File: src/rtl/seq_detector_if.sv
// seq_detector_if: groups the serial-data handshake and the detector status
// outputs of seq_detector into one bundle.
//   master : drives din, din_valid, clr; observes detect, state, last4,
//            det_count, sat
//   slave  : the detector side (inputs/outputs reversed)
interface seq_detector_if #(
    parameter int CNT_W = 8
);
    logic             din;
    logic             din_valid;
    logic             clr;
    logic             detect;
    logic [2:0]       state;
    logic [3:0]       last4;
    logic [CNT_W-1:0] det_count;
    logic             sat;

    modport master (
        output din, din_valid, clr,
        input  detect, state, last4, det_count, sat
    );

    modport slave (
        input  din, din_valid, clr,
        output detect, state, last4, det_count, sat
    );
endinterface

File: src/rtl/seq_detector.sv
// seq_detector: overlapping detector for the serial pattern 1011.
//   clk        : single clock, rising edge
//   rst        : asynchronous active-low reset
//   bus.din        : serial data bit, sampled only when bus.din_valid=1
//   bus.din_valid  : qualifies din on this edge
//   bus.clr        : synchronous clear of det_count and sat
//   bus.detect     : registered one-cycle pulse after the edge entering S_1011
//   bus.state      : current FSM state
//   bus.last4      : last four sampled bits, bit 0 newest
//   bus.det_count  : saturating detection counter
//   bus.sat        : sticky, set when det_count reaches all-ones
//
// state  | meaning
// -------+---------------------------------------------
// S_IDLE | no useful prefix of 1011 seen
// S_1    | "1" seen
// S_10   | "10" seen
// S_101  | "101" seen
// S_1011 | full pattern just completed
module seq_detector #(
    parameter int CNT_W = 8
) (
    input  logic          clk,
    input  logic          rst,
    seq_detector_if.slave bus
);
    typedef enum logic [2:0] {
        S_IDLE = 3'b000,
        S_1    = 3'b001,
        S_10   = 3'b010,
        S_101  = 3'b011,
        S_1011 = 3'b100
    } state_t;

    localparam logic [CNT_W-1:0] CNT_MAX = '1;

    state_t           state_q;
    state_t           state_d;
    logic             enter_1011;
    logic             detect_q;
    logic [3:0]       last4_q;
    logic [CNT_W-1:0] count_q;
    logic             sat_q;

    always_ff @(posedge clk or negedge rst) begin
        if (!rst) begin
            state_q <= S_IDLE;
        end else begin
            state_q <= state_d;
        end
    end

    always_comb begin
        state_d = state_q;
        case (state_q)
            S_IDLE: if (bus.din_valid) state_d = bus.din ? S_1    : S_IDLE;
            S_1:    if (bus.din_valid) state_d = bus.din ? S_1    : S_10;
            S_10:   if (bus.din_valid) state_d = bus.din ? S_101  : S_IDLE;
            S_101:  if (bus.din_valid) state_d = bus.din ? S_1011 : S_10;
            S_1011: if (bus.din_valid) state_d = bus.din ? S_1    : S_10;
            // Unused encodings recover even when no data is arriving.
            default: state_d = S_IDLE;
        endcase
    end

    // S_1011 never loops on itself, so "next is S_1011 and current is not"
    // is exactly a valid edge completing the pattern; holding in S_1011
    // during a gap therefore never re-fires detect.
    always_comb begin
        enter_1011 = (state_d == S_1011) && (state_q != S_1011);
    end

    always_ff @(posedge clk or negedge rst) begin
        if (!rst) begin
            detect_q <= 1'b0;
            last4_q  <= 4'b0000;
        end else begin
            detect_q <= enter_1011;
            if (bus.din_valid) begin
                last4_q <= {last4_q[2:0], bus.din};
            end
        end
    end

    // clr wins over a coincident detection; the counter holds at all-ones.
    always_ff @(posedge clk or negedge rst) begin
        if (!rst) begin
            count_q <= '0;
            sat_q   <= 1'b0;
        end else if (bus.clr) begin
            count_q <= '0;
            sat_q   <= 1'b0;
        end else if (enter_1011 && (count_q != CNT_MAX)) begin
            count_q <= count_q + 1'b1;
            if (count_q == CNT_MAX - 1'b1) begin
                sat_q <= 1'b1;
            end
        end
    end

    assign bus.detect    = detect_q;
    assign bus.state     = state_q;
    assign bus.last4     = last4_q;
    assign bus.det_count = count_q;
    assign bus.sat       = sat_q;
endmodule

File: src/flat_wrapper.sv
// flat-port wrapper written by rule: the top's interface ports become plain ports
module seq_detector_flat 
#(
    parameter int CNT_W = 8
)
  (clk, rst, bus_din, bus_din_valid, bus_clr, bus_detect, bus_state, bus_last4, bus_det_count, bus_sat);
  seq_detector_if #(.CNT_W(CNT_W)) bus_i ();
  input  logic clk;
  input  logic rst;
  input wire logic [$bits(bus_i.din)-1:0] bus_din;
  input wire logic [$bits(bus_i.din_valid)-1:0] bus_din_valid;
  input wire logic [$bits(bus_i.clr)-1:0] bus_clr;
  output wire logic [$bits(bus_i.detect)-1:0] bus_detect;
  output wire logic [$bits(bus_i.state)-1:0] bus_state;
  output wire logic [$bits(bus_i.last4)-1:0] bus_last4;
  output wire logic [$bits(bus_i.det_count)-1:0] bus_det_count;
  output wire logic [$bits(bus_i.sat)-1:0] bus_sat;
  assign bus_i.din = bus_din;
  assign bus_i.din_valid = bus_din_valid;
  assign bus_i.clr = bus_clr;
  assign bus_detect = bus_i.detect;
  assign bus_state = bus_i.state;
  assign bus_last4 = bus_i.last4;
  assign bus_det_count = bus_i.det_count;
  assign bus_sat = bus_i.sat;
  seq_detector #(.CNT_W(CNT_W)) u_core (.clk(clk), .rst(rst), .bus(bus_i));
endmodule
File: config.mk
export PLATFORM = asap7
export DESIGN_NAME = seq_detector_flat
export DESIGN_NICKNAME = d
export VERILOG_FILES = /design/src/rtl/seq_detector_if.sv /design/src/rtl/seq_detector.sv /design/src/flat_wrapper.sv
export SDC_FILE = /design/constraint.sdc
export NUM_CORES = 1
export LEC_CHECK = 0
export BUFFER_PORTS_ARGS = -buffer_cell BUFx2_ASAP7_75t_R
export CAP_MARGIN = 20
export CORE_MARGIN = 1.2
export CORE_UTILIZATION = 49
export CORNER = TC
export CTS_CLUSTER_SIZE = 20
export DETAILED_ROUTE_END_ITERATION = 10
export PLACE_DENSITY_LB_ADDON = 0.05
export SETUP_SLACK_MARGIN = 15.0
export SYNTH_ARGS = -nofsm -noshare
export SYNTH_HDL_FRONTEND = slang
export SYNTH_SLANG_ARGS = --single-unit
File: constraint.sdc
# times in ps, capacitances in fF
create_clock -name clk -period 260 [get_ports clk]
set_clock_uncertainty 10 [all_clocks]
set_input_delay 13 -clock clk [delete_from_list [all_inputs] [get_ports clk]]
set_output_delay 13 -clock clk [all_outputs]
set_load 0.5 [all_outputs]
---- After elaboration in Yosys (flattened, before gate mapping) ----
Index checks and enable logic that the tools add are counted.
word-level totals
  bits in registers ....................... 17
  bits of input ports ..................... 5
  logic and storage cells ................. 35
cells by class
  add/subtract/negate cells ............... 1
  equal/unequal tests ..................... 8
  multiplexer cells ....................... 14
  reductions and logical operators ........ 7
operators by type and width
  cell                 count
  $mux 8               2
  $mux 3               5
  $pmux 3 s4           1
  $add 8x1->8 const B  1
  $eq 8x8->1 const B   1
  $ne 8x8->1 const B   1
  $eq 3x2->1 const B   2
  $eq 3x3->1 const B   2
  $mux 1               4
  $mux 2               2
  $reduce_bool 2->1    2
  $eq 3x1->1 const B   1
  $logic_not 3->1      1
  $ne 3x3->1 const B   1
  $logic_and 1x1->1    2
  $reduce_and 2->1     1
  $reduce_or 2->1      1

---- Longest topological paths before layout ----
Gate-level depths: netlist of run 1.
  depth in word-level cells ............... 8
  gate-level depth with buffers ........... 6
  mapped depth without buffers ............ 5

---- Worst setup path after synthesis of run 1 ----
Ideal clock, no wire load.
  kind .................................... register to register
  start point ............................. register u_core.state_q[2] (netlist: u_core.bus.state[2])
  end point ............................... register u_core.count_q[7] (netlist: u_core.bus.det_count[7])
  arrival ................................. 229.9 ps
  required time ........................... 222.2 ps
  setup slack ............................. -7.6 ps
  stages on the path, launching flop included .. 6
  path buffers ............................ 1
  period minus slack after synthesis ...... 267.6 ps
  path through ............................ DFFASRHQNx1 > INVx4 > OR5x1 > BUFx6f > OR5x1 > AOI21x1
on the way
  word-level cells in the longest chain between the ends .. 7
RTL lines
  element                                          RTL line            source
  start: declaration                               seq_detector.sv:37  state_t state_q;
  start signal: assignment                         seq_detector.sv:49  state_q <= state_d;
  $eq 3x1->1 / $eq 3x3->1 (equally long branches)  seq_detector.sv:55  case (state_q)
  $reduce_or 2->1 (no source line)                 n/a
  $pmux 3 s4                                       seq_detector.sv:55
  $eq 3x3->1                                       seq_detector.sv:70  enter_1011 = (state_d == S_1011) && (state_q != S_1011);
  $logic_and 1x1->1 (*)                            seq_detector.sv:70
  $logic_and 1x1->1 (*)                            seq_detector.sv:93  end else if (enter_1011 && (count_q != CNT_MAX)) begin
  $reduce_bool 2->1 (no source line) (*)           n/a
  end signal: assignment                           seq_detector.sv:94  count_q <= count_q + 1'b1;
  end: declaration                                 seq_detector.sv:42  logic [CNT_W-1:0] count_q;
Every way passes the cells marked *; elsewhere a longest branch is shown, timed or not.
A chain may end at the register's enable or synchronous reset.

---- Worst setup path after layout of run 1 ----
Ends and elaborated chain as after synthesis.

==> results of run 1 <==
[kinds of logic after synthesis]
| group | count (synthesis) |
|---|---|
| AOI/OAI and AO/OA | 20 |
| buffers and inverters | 24 |
| DFF | 17 |
| other | 1 |
| and+or+nand+nor | 31 |
[layout make-up]
cell class / instances / share of cell area [%]
well taps: 36 / 5.59
inverters: 21 / 5.67
repair buffers: 43 / 18.0
flip-flops and latches: 17 / 34.3
multi-input cells: 51 / 30.9
tie cells: 17 / 3.96
clock buffers: 4 / 1.55
[cell usage in the layout, fill, tap and decap left out, drive strengths merged, types with 4 or more instances in the layout]
cell type	instances
AND3	6
AO21	4
BUF	47
DFFASRHQN	17
INV	21
NAND2	5
NOR2	4
OA21	7
TIEHI	17
[worst paths after layout]
check | start | to
max in group asynchronous | rst | u_core.bus.state[1]
min | bus_din_valid | u_core.bus.state[0]
max reg2reg | u_core.bus.state[2] | u_core.bus.det_count[7]
min in group asynchronous | rst | u_core.bus.det_count[5]
min reg2reg | u_core.bus.sat | u_core.bus.sat
max | u_core.bus.state[2] | u_core.bus.det_count[7]
[layer usage]
metal	share of wire (%)	up-vias	routed length, um	global-route usage (%)
M7	0	-	0	0
M6	0	0	0	0
M5	5.4	0	14	2.60
M4	10	14	26	2.19
M3	47	52	120	11.6
M2	37	556	95	12.4
M1	-	415	-	-
[sequential cells by signal, indices dropped and copies added, names as in the netlist]
name                  cells
u_core.bus.det_count      8
u_core.bus.detect         1
u_core.bus.last4          4
u_core.bus.sat            1
u_core.bus.state          3
[metrics by stage]
stage                     cells  utilization, %  setup slack (ps)  cell area [um^2]  total power, mW
after floorplan             109               -             -5.19              14.2            0.101
after global placement      172            68.7              6.84              17.3            0.122
after detailed placement    172            68.7              6.02              17.3            0.123
after CTS                   188            74.2              13.0              18.7            0.167
after global routing        189            74.5              5.69              18.8            0.174
final                       189            74.5              11.0              18.8            0.166
[Yosys cell counts, types with 2 or more instances]
master and instances:
AND3x1 5, AO21x1 3, AOI21x1 2, BUFx2 2, DFFASRHQNx1 17, INVx1 17
INVx2 2, NAND2x1 5, NOR2x1 4, OA21x2 7, OAI21x1 2, OR2x2 2
OR3x1 3, OR4x1 3, OR5x1 3
[worst register-to-register path, stage delays in order (launching register included)]
cell,delay (ps)
DFFASRHQNx1,74
INVx4,11
OR5x1,53
BUFx6f,25
OR5x1,45
AOI21x1,13
[report_power, final]
group | total (mW) | leakage (nW) | internal [mW] | switching (mW)
combinational | 0.0610 | 11.6 | 0.0316 | 0.0294
sequential | 0.0667 | 2.65 | 0.0620 | 0.00475
clock | 0.0387 | 0.273 | 0.0157 | 0.0230
total | 0.166 | 14.5 | 0.109 | 0.0572
[repair_timing]
| item | CTS | global route |
|---|---|---|
| setup endpoints to repair | 5 | 7 |
| pin swaps | 7 | 1 |
| setup buffers | 3 | 1 |
| cloned | 1 | 0 |
| endpoints found under the hold margin | 24 | 0 |
| hold buffers | 8 | 0 |
| gates resized for setup | 1 | 0 |
==> results.sh, run 1 <==
export IMPL_post_route_min_period_ps=249
export IMPL_postSynthCellCount=93
export IMPL_cpPeakStageDelay_ps=74
export IMPL_num_fill_cells=150
export IMPL_track_usage_pct=5.87
export IMPL_syn_area_um2=13.5
export IMPL_antennaDiodeCount=0
export IMPL_synth_compound_area_share_pct=18.0
export IMPL_vias_per_cell=5.49
export IMPL_cp_required_ps=276
export IMPL_root_buffer="BUFx2"
export IMPL_routedWlPerCell_um=1.36
export IMPL_async_flop_share_pct=100
export IMPL_whs_path_depth=4
export IMPL_grt_pass1_vias=1029
export IMPL_clock_latency_ps=44
export IMPL_crit_chain="INVx4, OR5x1, BUFx6f, OR5x1, AOI21x1"
export IMPL_vias=1037
export IMPL_dp_hpwl_um=190
export IMPL_status="finished, final reports clean"
export IMPL_io_pins=22
export IMPL_critPathSlowestCell="DFFASRHQNx1"
export IMPL_ys_ff_latch=17
export IMPL_register_area_um2=6.44
export IMPL_min_path_type="in -> reg"
export IMPL_dieArea_um2=58.4
export IMPL_place_gp_congestion=0.465
export IMPL_ys_types=31
export IMPL_numClockSinks=17
export IMPL_grt_pass1_wl_um=442
export IMPL_p_per_area_nw_per_um2=8870
export IMPL_arrival_ps=265
export IMPL_die_x_um=7.64
export IMPL_syn2layout_area_growth_pct=39.4
export IMPL_die_y_um=7.64
export IMPL_r2r_slack_ps=11
export IMPL_ys_flop_type="DFFASRHQNx1"
export IMPL_io_buffers=21
export IMPL_drt_iter0_markers=12
export IMPL_firstDrtPassIters=2
export IMPL_peakVddDrop_mv=5.85
export IMPL_final_setup_tns_ps=0
export IMPL_maxSlewViolCount=0
export IMPL_multi_input_area_um2=5.80
export IMPL_cp_start_kind="register"
export IMPL_grt_overflow=0
export IMPL_yosys_area_top_type="DFFASRHQNx1"
export IMPL_ys_seq_area_share_pct=47.8
export IMPL_clockBufferDepth=2
export IMPL_fin_crit_sh_pct=95.8
export IMPL_critPathMaxFanout=5
export IMPL_critPathCaptureType="register"
export IMPL_drive_above_1_share_pct=43.1
export IMPL_crit_cells=5
export IMPL_synth_comb_area_leader="simple AND/OR/NAND/NOR gates"
export IMPL_rsz0062_at_grt="true"
export IMPL_cts_max_level=1
export IMPL_critPathBufInv=2
export IMPL_synth_top_area_share_pct=47.8
export IMPL_initial_core_util_pct=53.5
export IMPL_fin_hold_ws_ps=4.99
export IMPL_synthAdderAreaFrac_pct=0
export IMPL_final_hold_violation_count=0
export IMPL_avgSynthCellArea_um2=0.145
export IMPL_worstRegToRegCells=5
export IMPL_relSlewSlack_pct=77.4
export IMPL_p_leak_nw=14.5
export IMPL_grt_max_degree=18
export IMPL_drc=0
export IMPL_max_cap_viol_count=0
export IMPL_clkTransAtPathRegs_ps=28
export IMPL_core_um2=25.2
export IMPL_finalSetupViolations=0
export IMPL_cts_buffers=3
export IMPL_cts_tree="done"
export IMPL_synth_simple_area_share_pct=23.8
export IMPL_routed_wl_um=257
export IMPL_synthXorXnorAreaFrac_pct=0
export IMPL_ant_nets=0
export IMPL_rows=18
export IMPL_path_common_cell="OR5x1"
export IMPL_crit_family="simple AND/OR/NAND/NOR gates"
export IMPL_path_class="reg -> reg"
export IMPL_ys_top_cells_by_area="DFFASRHQNx1, INVx1, OA21x2"
export IMPL_yosysWarnings=1
export IMPL_worst_slew_pin_slew_ps=72.4
export IMPL_nNetsFinal=159
export IMPL_fmax_mhz=4020
Note: power is estimated with default switching activity, not from simulation.
==> run 2: changes to the inputs <==
--- a/config.mk
+++ b/config.mk
@@ -12,6 +12,7 @@
 export CORNER = TC
 export CTS_CLUSTER_SIZE = 20
 export DETAILED_ROUTE_END_ITERATION = 10
+export MAX_ROUTING_LAYER = M5
 export PLACE_DENSITY_LB_ADDON = 0.05
 export SETUP_SLACK_MARGIN = 15.0
 export SYNTH_ARGS = -nofsm -noshare
==> run 2 against run 1 <==
Against the previous run: flip-flop and latch count is the same; global-route usage grew 1.8 points; clock power is essentially flat; maximum frequency shrank 0.15%; utilization is the same; sequential share of layout area is the same; routed wire length is the same; via count shrank 1.2%; critical path depth is the same; worst setup slack lost 0.38 ps; non-clock buffer count is the same.
==> results.sh, run 2 (synthesis gave the netlist of run 1 again) <==
export IMPL_status="finished, final reports clean"
export IMPL_nNetsFinal=159
export IMPL_finalSetupViolations=0
export IMPL_dp_hpwl_um=190
export IMPL_critPathMaxFanout=5
export IMPL_grt_overflow=0
export IMPL_cts_buffers=3
export IMPL_clock_latency_ps=44
export IMPL_arrival_ps=265
export IMPL_initial_core_util_pct=53.5
export IMPL_dieArea_um2=58.4
export IMPL_io_pins=22
export IMPL_min_path_type="in -> reg"
export IMPL_reg2reg_to="u_core.bus.det_count[7]"
export IMPL_maxSlewViolCount=0
export IMPL_syn2layout_area_growth_pct=39.4
export IMPL_largest_register_ffs=8
export IMPL_path_class="reg -> reg"
export IMPL_core_um2=25.2
export IMPL_rows=18
export IMPL_critPathLaunch="u_core.bus.state[2]"
export IMPL_numClockSinks=17
export IMPL_die_y_um=7.64
export IMPL_stdcell_area_um2=18.8
export IMPL_place_gp_congestion=0.479
export IMPL_fmax_mhz=4010
export IMPL_track_usage_pct=7.64
export IMPL_cp_required_ps=276
export IMPL_peakVddDrop_mv=5.86
export IMPL_routedWlPerCell_um=1.36
export IMPL_worstRegToRegCells=5
export IMPL_routed_wl_um=257
export IMPL_hp_start="bus_din_valid"
export IMPL_fin_crit_sh_pct=95.9
export IMPL_final_hold_violation_count=0
export IMPL_drt_iter0_markers=14
export IMPL_grt_pass1_wl_um=441
export IMPL_firstDrtPassIters=2
export IMPL_cp_start_kind="register"
export IMPL_p_per_area_nw_per_um2=8860
export IMPL_post_route_min_period_ps=249
export IMPL_hold_path_endpoint="u_core.bus.state[0]"
export IMPL_critPathCaptureType="register"
export IMPL_grt_pass1_vias=1030
export IMPL_io_buffers=21
export IMPL_cts_max_level=1
export IMPL_relSlewSlack_pct=77.5
export IMPL_ant_nets=0
export IMPL_r2r_start="u_core.bus.state[2]"
export IMPL_antennaDiodeCount=0
export IMPL_whs_path_depth=4
export IMPL_cts_tree="done"
export IMPL_vias_per_cell=5.42
export IMPL_clkTransAtPathRegs_ps=28
export IMPL_layout_commonest_cell="BUFx2"
export IMPL_p_total_mw=0.166
export IMPL_drive_above_1_share_pct=43.1
export IMPL_vias=1025
export IMPL_final_cell_mix="BUFx2, INVx1, DFFASRHQNx1, TIEHIx1, BUFx3"
export IMPL_worst_slew_pin_slew_ps=72.1
export IMPL_max_cap_viol_count=0
export IMPL_place_area_um2=17.3
export IMPL_drc=0
export IMPL_die_x_um=7.64
export IMPL_p_leak_nw=14.5
export IMPL_r2r_slack_ps=11
export IMPL_root_buffer="BUFx2"
export IMPL_rsz0062_at_grt="true"
export IMPL_clockBufferDepth=2
export IMPL_grt_max_degree=18
[run 2: layer usage]
| layer | GRT usage (%) | wire [um] | vias up |
|---|---|---|---|
| M6 | - | 0 | 0 |
| M7 | - | 0 | - |
| M3 | 11.5 | 121 | 51 |
| M2 | 12.9 | 99 | 545 |
| M1 | - | - | 415 |
| M5 | 2.75 | 13 | 0 |
| M4 | 1.62 | 22 | 14 |
[run 2: how the worst max path moves through the flow]
stage	cells past startpoint	end	slack, ps
3_3_place_gp	5	u_core.bus.det_count[7]	7
3_5_place_dp	5	u_core.bus.det_count[7]	6
6_report	5	u_core.bus.det_count[7]	11
2_1_floorplan	5	u_core.bus.det_count[7]	-5
5_1_grt	5	u_core.bus.det_count[7]	6
4_1_cts	5	u_core.bus.det_count[7]	13
[run 2: what timing repair did]
| item | in CTS | in global routing |
|---|---|---|
| pin swaps | 7 | 1 |
| resized for setup | 1 | 0 |
| endpoints found under the hold margin | 24 | 0 |
| setup buffers | 3 | 1 |
| hold buffers | 8 | 0 |
| setup endpoints to repair | 5 | 7 |
| cloned | 1 | 0 |
[run 2: metrics by stage]
stage	setup TNS (ps)	utilization [%]	setup slack [ps]	std cells	hold WS [ps]
6_report	0	74.5	10.6	189	4.81
5_1_grt	0	74.5	5.69	189	3.05
4_1_cts	0	74.2	12.9	188	4.25
3_5_place_dp	0	68.7	5.99	172	14.6
3_3_place_gp	0	68.7	6.81	172	14.8
2_1_floorplan	-5.41	-	-5.19	109	-18.2
[run 2: critical path: stages, from the launching register on]
cell,delay [ps]
DFFASRHQNx1,74
INVx4,11
OR5x1,52
BUFx6f,25
OR5x1,45
AOI21x1,13
[run 2: layout make-up]
| cell class | count | area (um^2) |
|---|---|---|
| tie cells | 17 | 0.744 |
| flip-flops and latches | 17 | 6.44 |
| repair buffers | 43 | 3.38 |
| clock buffers | 4 | 0.292 |
| inverters | 21 | 1.06 |
| fillers | 150 | 6.42 |
| well taps | 36 | 1.05 |
| multi-input cells | 51 | 5.80 |
[run 2: power by group]
| part | switching [mW] | leakage [nW] | internal (mW) | total, mW |
|---|---|---|---|---|
| Combinational | 0.0294 | 11.6 | 0.0316 | 0.0610 |
| Clock | 0.0231 | 0.273 | 0.0157 | 0.0388 |
| Sequential | 0.00475 | 2.65 | 0.0620 | 0.0667 |
==> run 3: changes to the inputs <==
--- a/config.mk
+++ b/config.mk
@@ -5,10 +5,10 @@
 export SDC_FILE = /design/constraint.sdc
 export NUM_CORES = 1
 export LEC_CHECK = 0
-export BUFFER_PORTS_ARGS = -buffer_cell BUFx2_ASAP7_75t_R
+export BUFFER_PORTS_ARGS = -buffer_cell BUFx3_ASAP7_75t_R
 export CAP_MARGIN = 20
 export CORE_MARGIN = 1.2
-export CORE_UTILIZATION = 49
+export CORE_UTILIZATION = 54
 export CORNER = TC
 export CTS_CLUSTER_SIZE = 20
 export DETAILED_ROUTE_END_ITERATION = 10
==> constraint.sdc (replaced) <==
# times in ps, capacitances in fF
create_clock -name clk -period 240 [get_ports clk]
set_clock_uncertainty 10 [all_clocks]
set_input_delay 12 -clock clk [delete_from_list [all_inputs] [get_ports clk]]
set_output_delay 12 -clock clk [all_outputs]
set_load 0.5 [all_outputs]
==> run 3 against run 2 <==
Against the previous run: first-iteration DRC count grew to 3.0 times the previous value; highest routed layer unchanged; register-to-register slack worse by 22 ps; routed wire length increased by 3.9%; combinational power increased by 17%; maximum frequency fell by 0.83%; the flow now finishes with violations (negative setup slack); critical path depth is the same.
==> results.sh, run 3 (synthesis gave the netlist of run 1 again) <==
export IMPL_status="finished with violations"
export IMPL_violations="negative setup slack"
export IMPL_p_total_mw=0.200
export IMPL_multi_input_area_um2=5.80
export IMPL_clockBufferDepth=2
export IMPL_register_area_um2=6.44
export IMPL_post_route_min_period_ps=251
export IMPL_io_pins=22
export IMPL_final_cell_mix="BUFx3, INVx1, DFFASRHQNx1, TIEHIx1, BUFx2"
export IMPL_rows=17
export IMPL_critPathCaptureType="register"
export IMPL_track_usage_pct=8.77
export IMPL_ant_nets=0
export IMPL_grt_pass1_wl_um=453
export IMPL_grt_overflow=0
export IMPL_core_um2=22.6
export IMPL_routed_wl_um=267
export IMPL_initial_core_util_pct=59.7
export IMPL_grt_max_degree=18
export IMPL_drive_above_1_share_pct=45.3
export IMPL_p_per_area_nw_per_um2=10200
export IMPL_drc=0
export IMPL_firstDrtPassIters=3
export IMPL_fin_ws_ps=-11.5
export IMPL_dp_slack_ps=-12.2
export IMPL_vias_per_cell=5.46
export IMPL_die_x_um=7.39
export IMPL_numClockSinks=17
export IMPL_maxSlewViolCount=0
export IMPL_arrival_ps=268
export IMPL_syn2layout_area_growth_pct=46.2
export IMPL_place_gp_congestion=0.508
export IMPL_min_path_type="in -> async"
export IMPL_dieArea_um2=54.7
export IMPL_rsz0062_at_grt="true"
export IMPL_clock_latency_ps=45
export IMPL_routedWlPerCell_um=1.38
export IMPL_max_cap_viol_count=0
export IMPL_worst_slew_pin_slew_ps=73.7
export IMPL_nNetsFinal=165
export IMPL_layout_commonest_cell="BUFx3"
export IMPL_cts_tree="done"
export IMPL_final_setup_tns_ps=-36.7
export IMPL_dp_hpwl_um=201
export IMPL_cp_required_ps=256
export IMPL_num_fill_cells=89
export IMPL_relSlewSlack_pct=77.0
export IMPL_root_buffer="BUFx2"
export IMPL_cts_max_level=1
export IMPL_io_buffers=21
export IMPL_vias=1054
export IMPL_path_class="reg -> reg"
export IMPL_die_y_um=7.39
export IMPL_cp_start_kind="register"
export IMPL_final_hold_violation_count=0
export IMPL_p_leak_nw=16.9
export IMPL_largest_register_ffs=8
export IMPL_critPathMaxFanout=8
export IMPL_fmax_mhz=3980
export IMPL_cts_buffers=3
export IMPL_clkTransAtPathRegs_ps=31
export IMPL_antennaDiodeCount=0
export IMPL_finalSetupViolations=7
export IMPL_drt_iter0_markers=42
export IMPL_grt_pass1_vias=1046
export IMPL_fin_crit_sh_pct=105
export IMPL_peakVddDrop_mv=4.38
run 3: worst paths after layout:
kind                                     startpoint  depth (start not counted)  slack [ps]                       to
worst min-delay path                            rst                          4           4      u_core.bus.state[2]
max in group asynchronous                       rst                          4         192  u_core.bus.det_count[5]
worst max register to register  u_core.bus.state[2]                          5         -11  u_core.bus.det_count[7]
min in group clk                            bus_clr                          4           5           u_core.bus.sat
worst min register to register       u_core.bus.sat                          1          47           u_core.bus.sat
worst max-delay path            u_core.bus.state[2]                          5         -11  u_core.bus.det_count[7]
run 3: final cells by class:
| cell class | count | share of cell area (%) |
|---|---|---|
| Clock buffer | 4 | 2.15 |
| Inverter | 21 | 5.40 |
| Multi-Input combinational cell | 51 | 29.5 |
| Sequential cell | 17 | 32.7 |
| Tap cell | 34 | 5.03 |
| Tie cell | 17 | 3.77 |
| Timing Repair Buffer | 49 | 21.5 |
run 3: report_power, final:
part | internal (mW) | switching [mW]
clock | 0.0303 | 0.0267
sequential | 0.0671 | 0.00479
combinational | 0.0383 | 0.0332
run 3: routing by layer:
| metal | GRT usage, % | vias to the layer above | routed length [um] |
|---|---|---|---|
| M7 | - | - | 0 |
| M6 | - | 0 | 0 |
| M5 | 2.21 | 0 | 10 |
| M4 | 3.03 | 11 | 33 |
| M3 | 12.9 | 57 | 128 |
| M2 | 14.9 | 558 | 96 |
| M1 | - | 428 | - |
run 3: what timing repair did:
item	in CTS	in global routing
endpoints found under the hold margin	28	6
setup buffers	0	1
resized for setup	3	0
hold buffers	10	2
pin swaps	6	4
setup endpoints to repair	9	9
run 3: worst max-delay path: stages (launching register included):
cell and delay, ps:
DFFASRHQNx1 75, INVx4 10, OR5x1 50, BUFx6f 25, OR5x1 47, AOI21x1 15
run 3: through the flow:
stage          cell area [um^2]  utilization (%)  hold slack, ps  instances
2_1_floorplan              14.2                -           -19.2        109
3_3_place_gp               18.1             80.2            5.36        176
3_5_place_dp               18.1             80.2            5.25        176
4_1_cts                    19.5             86.3           -28.6        190
5_1_grt                    19.7             87.3            4.51        193
6_report                   19.7             87.3            3.77        193
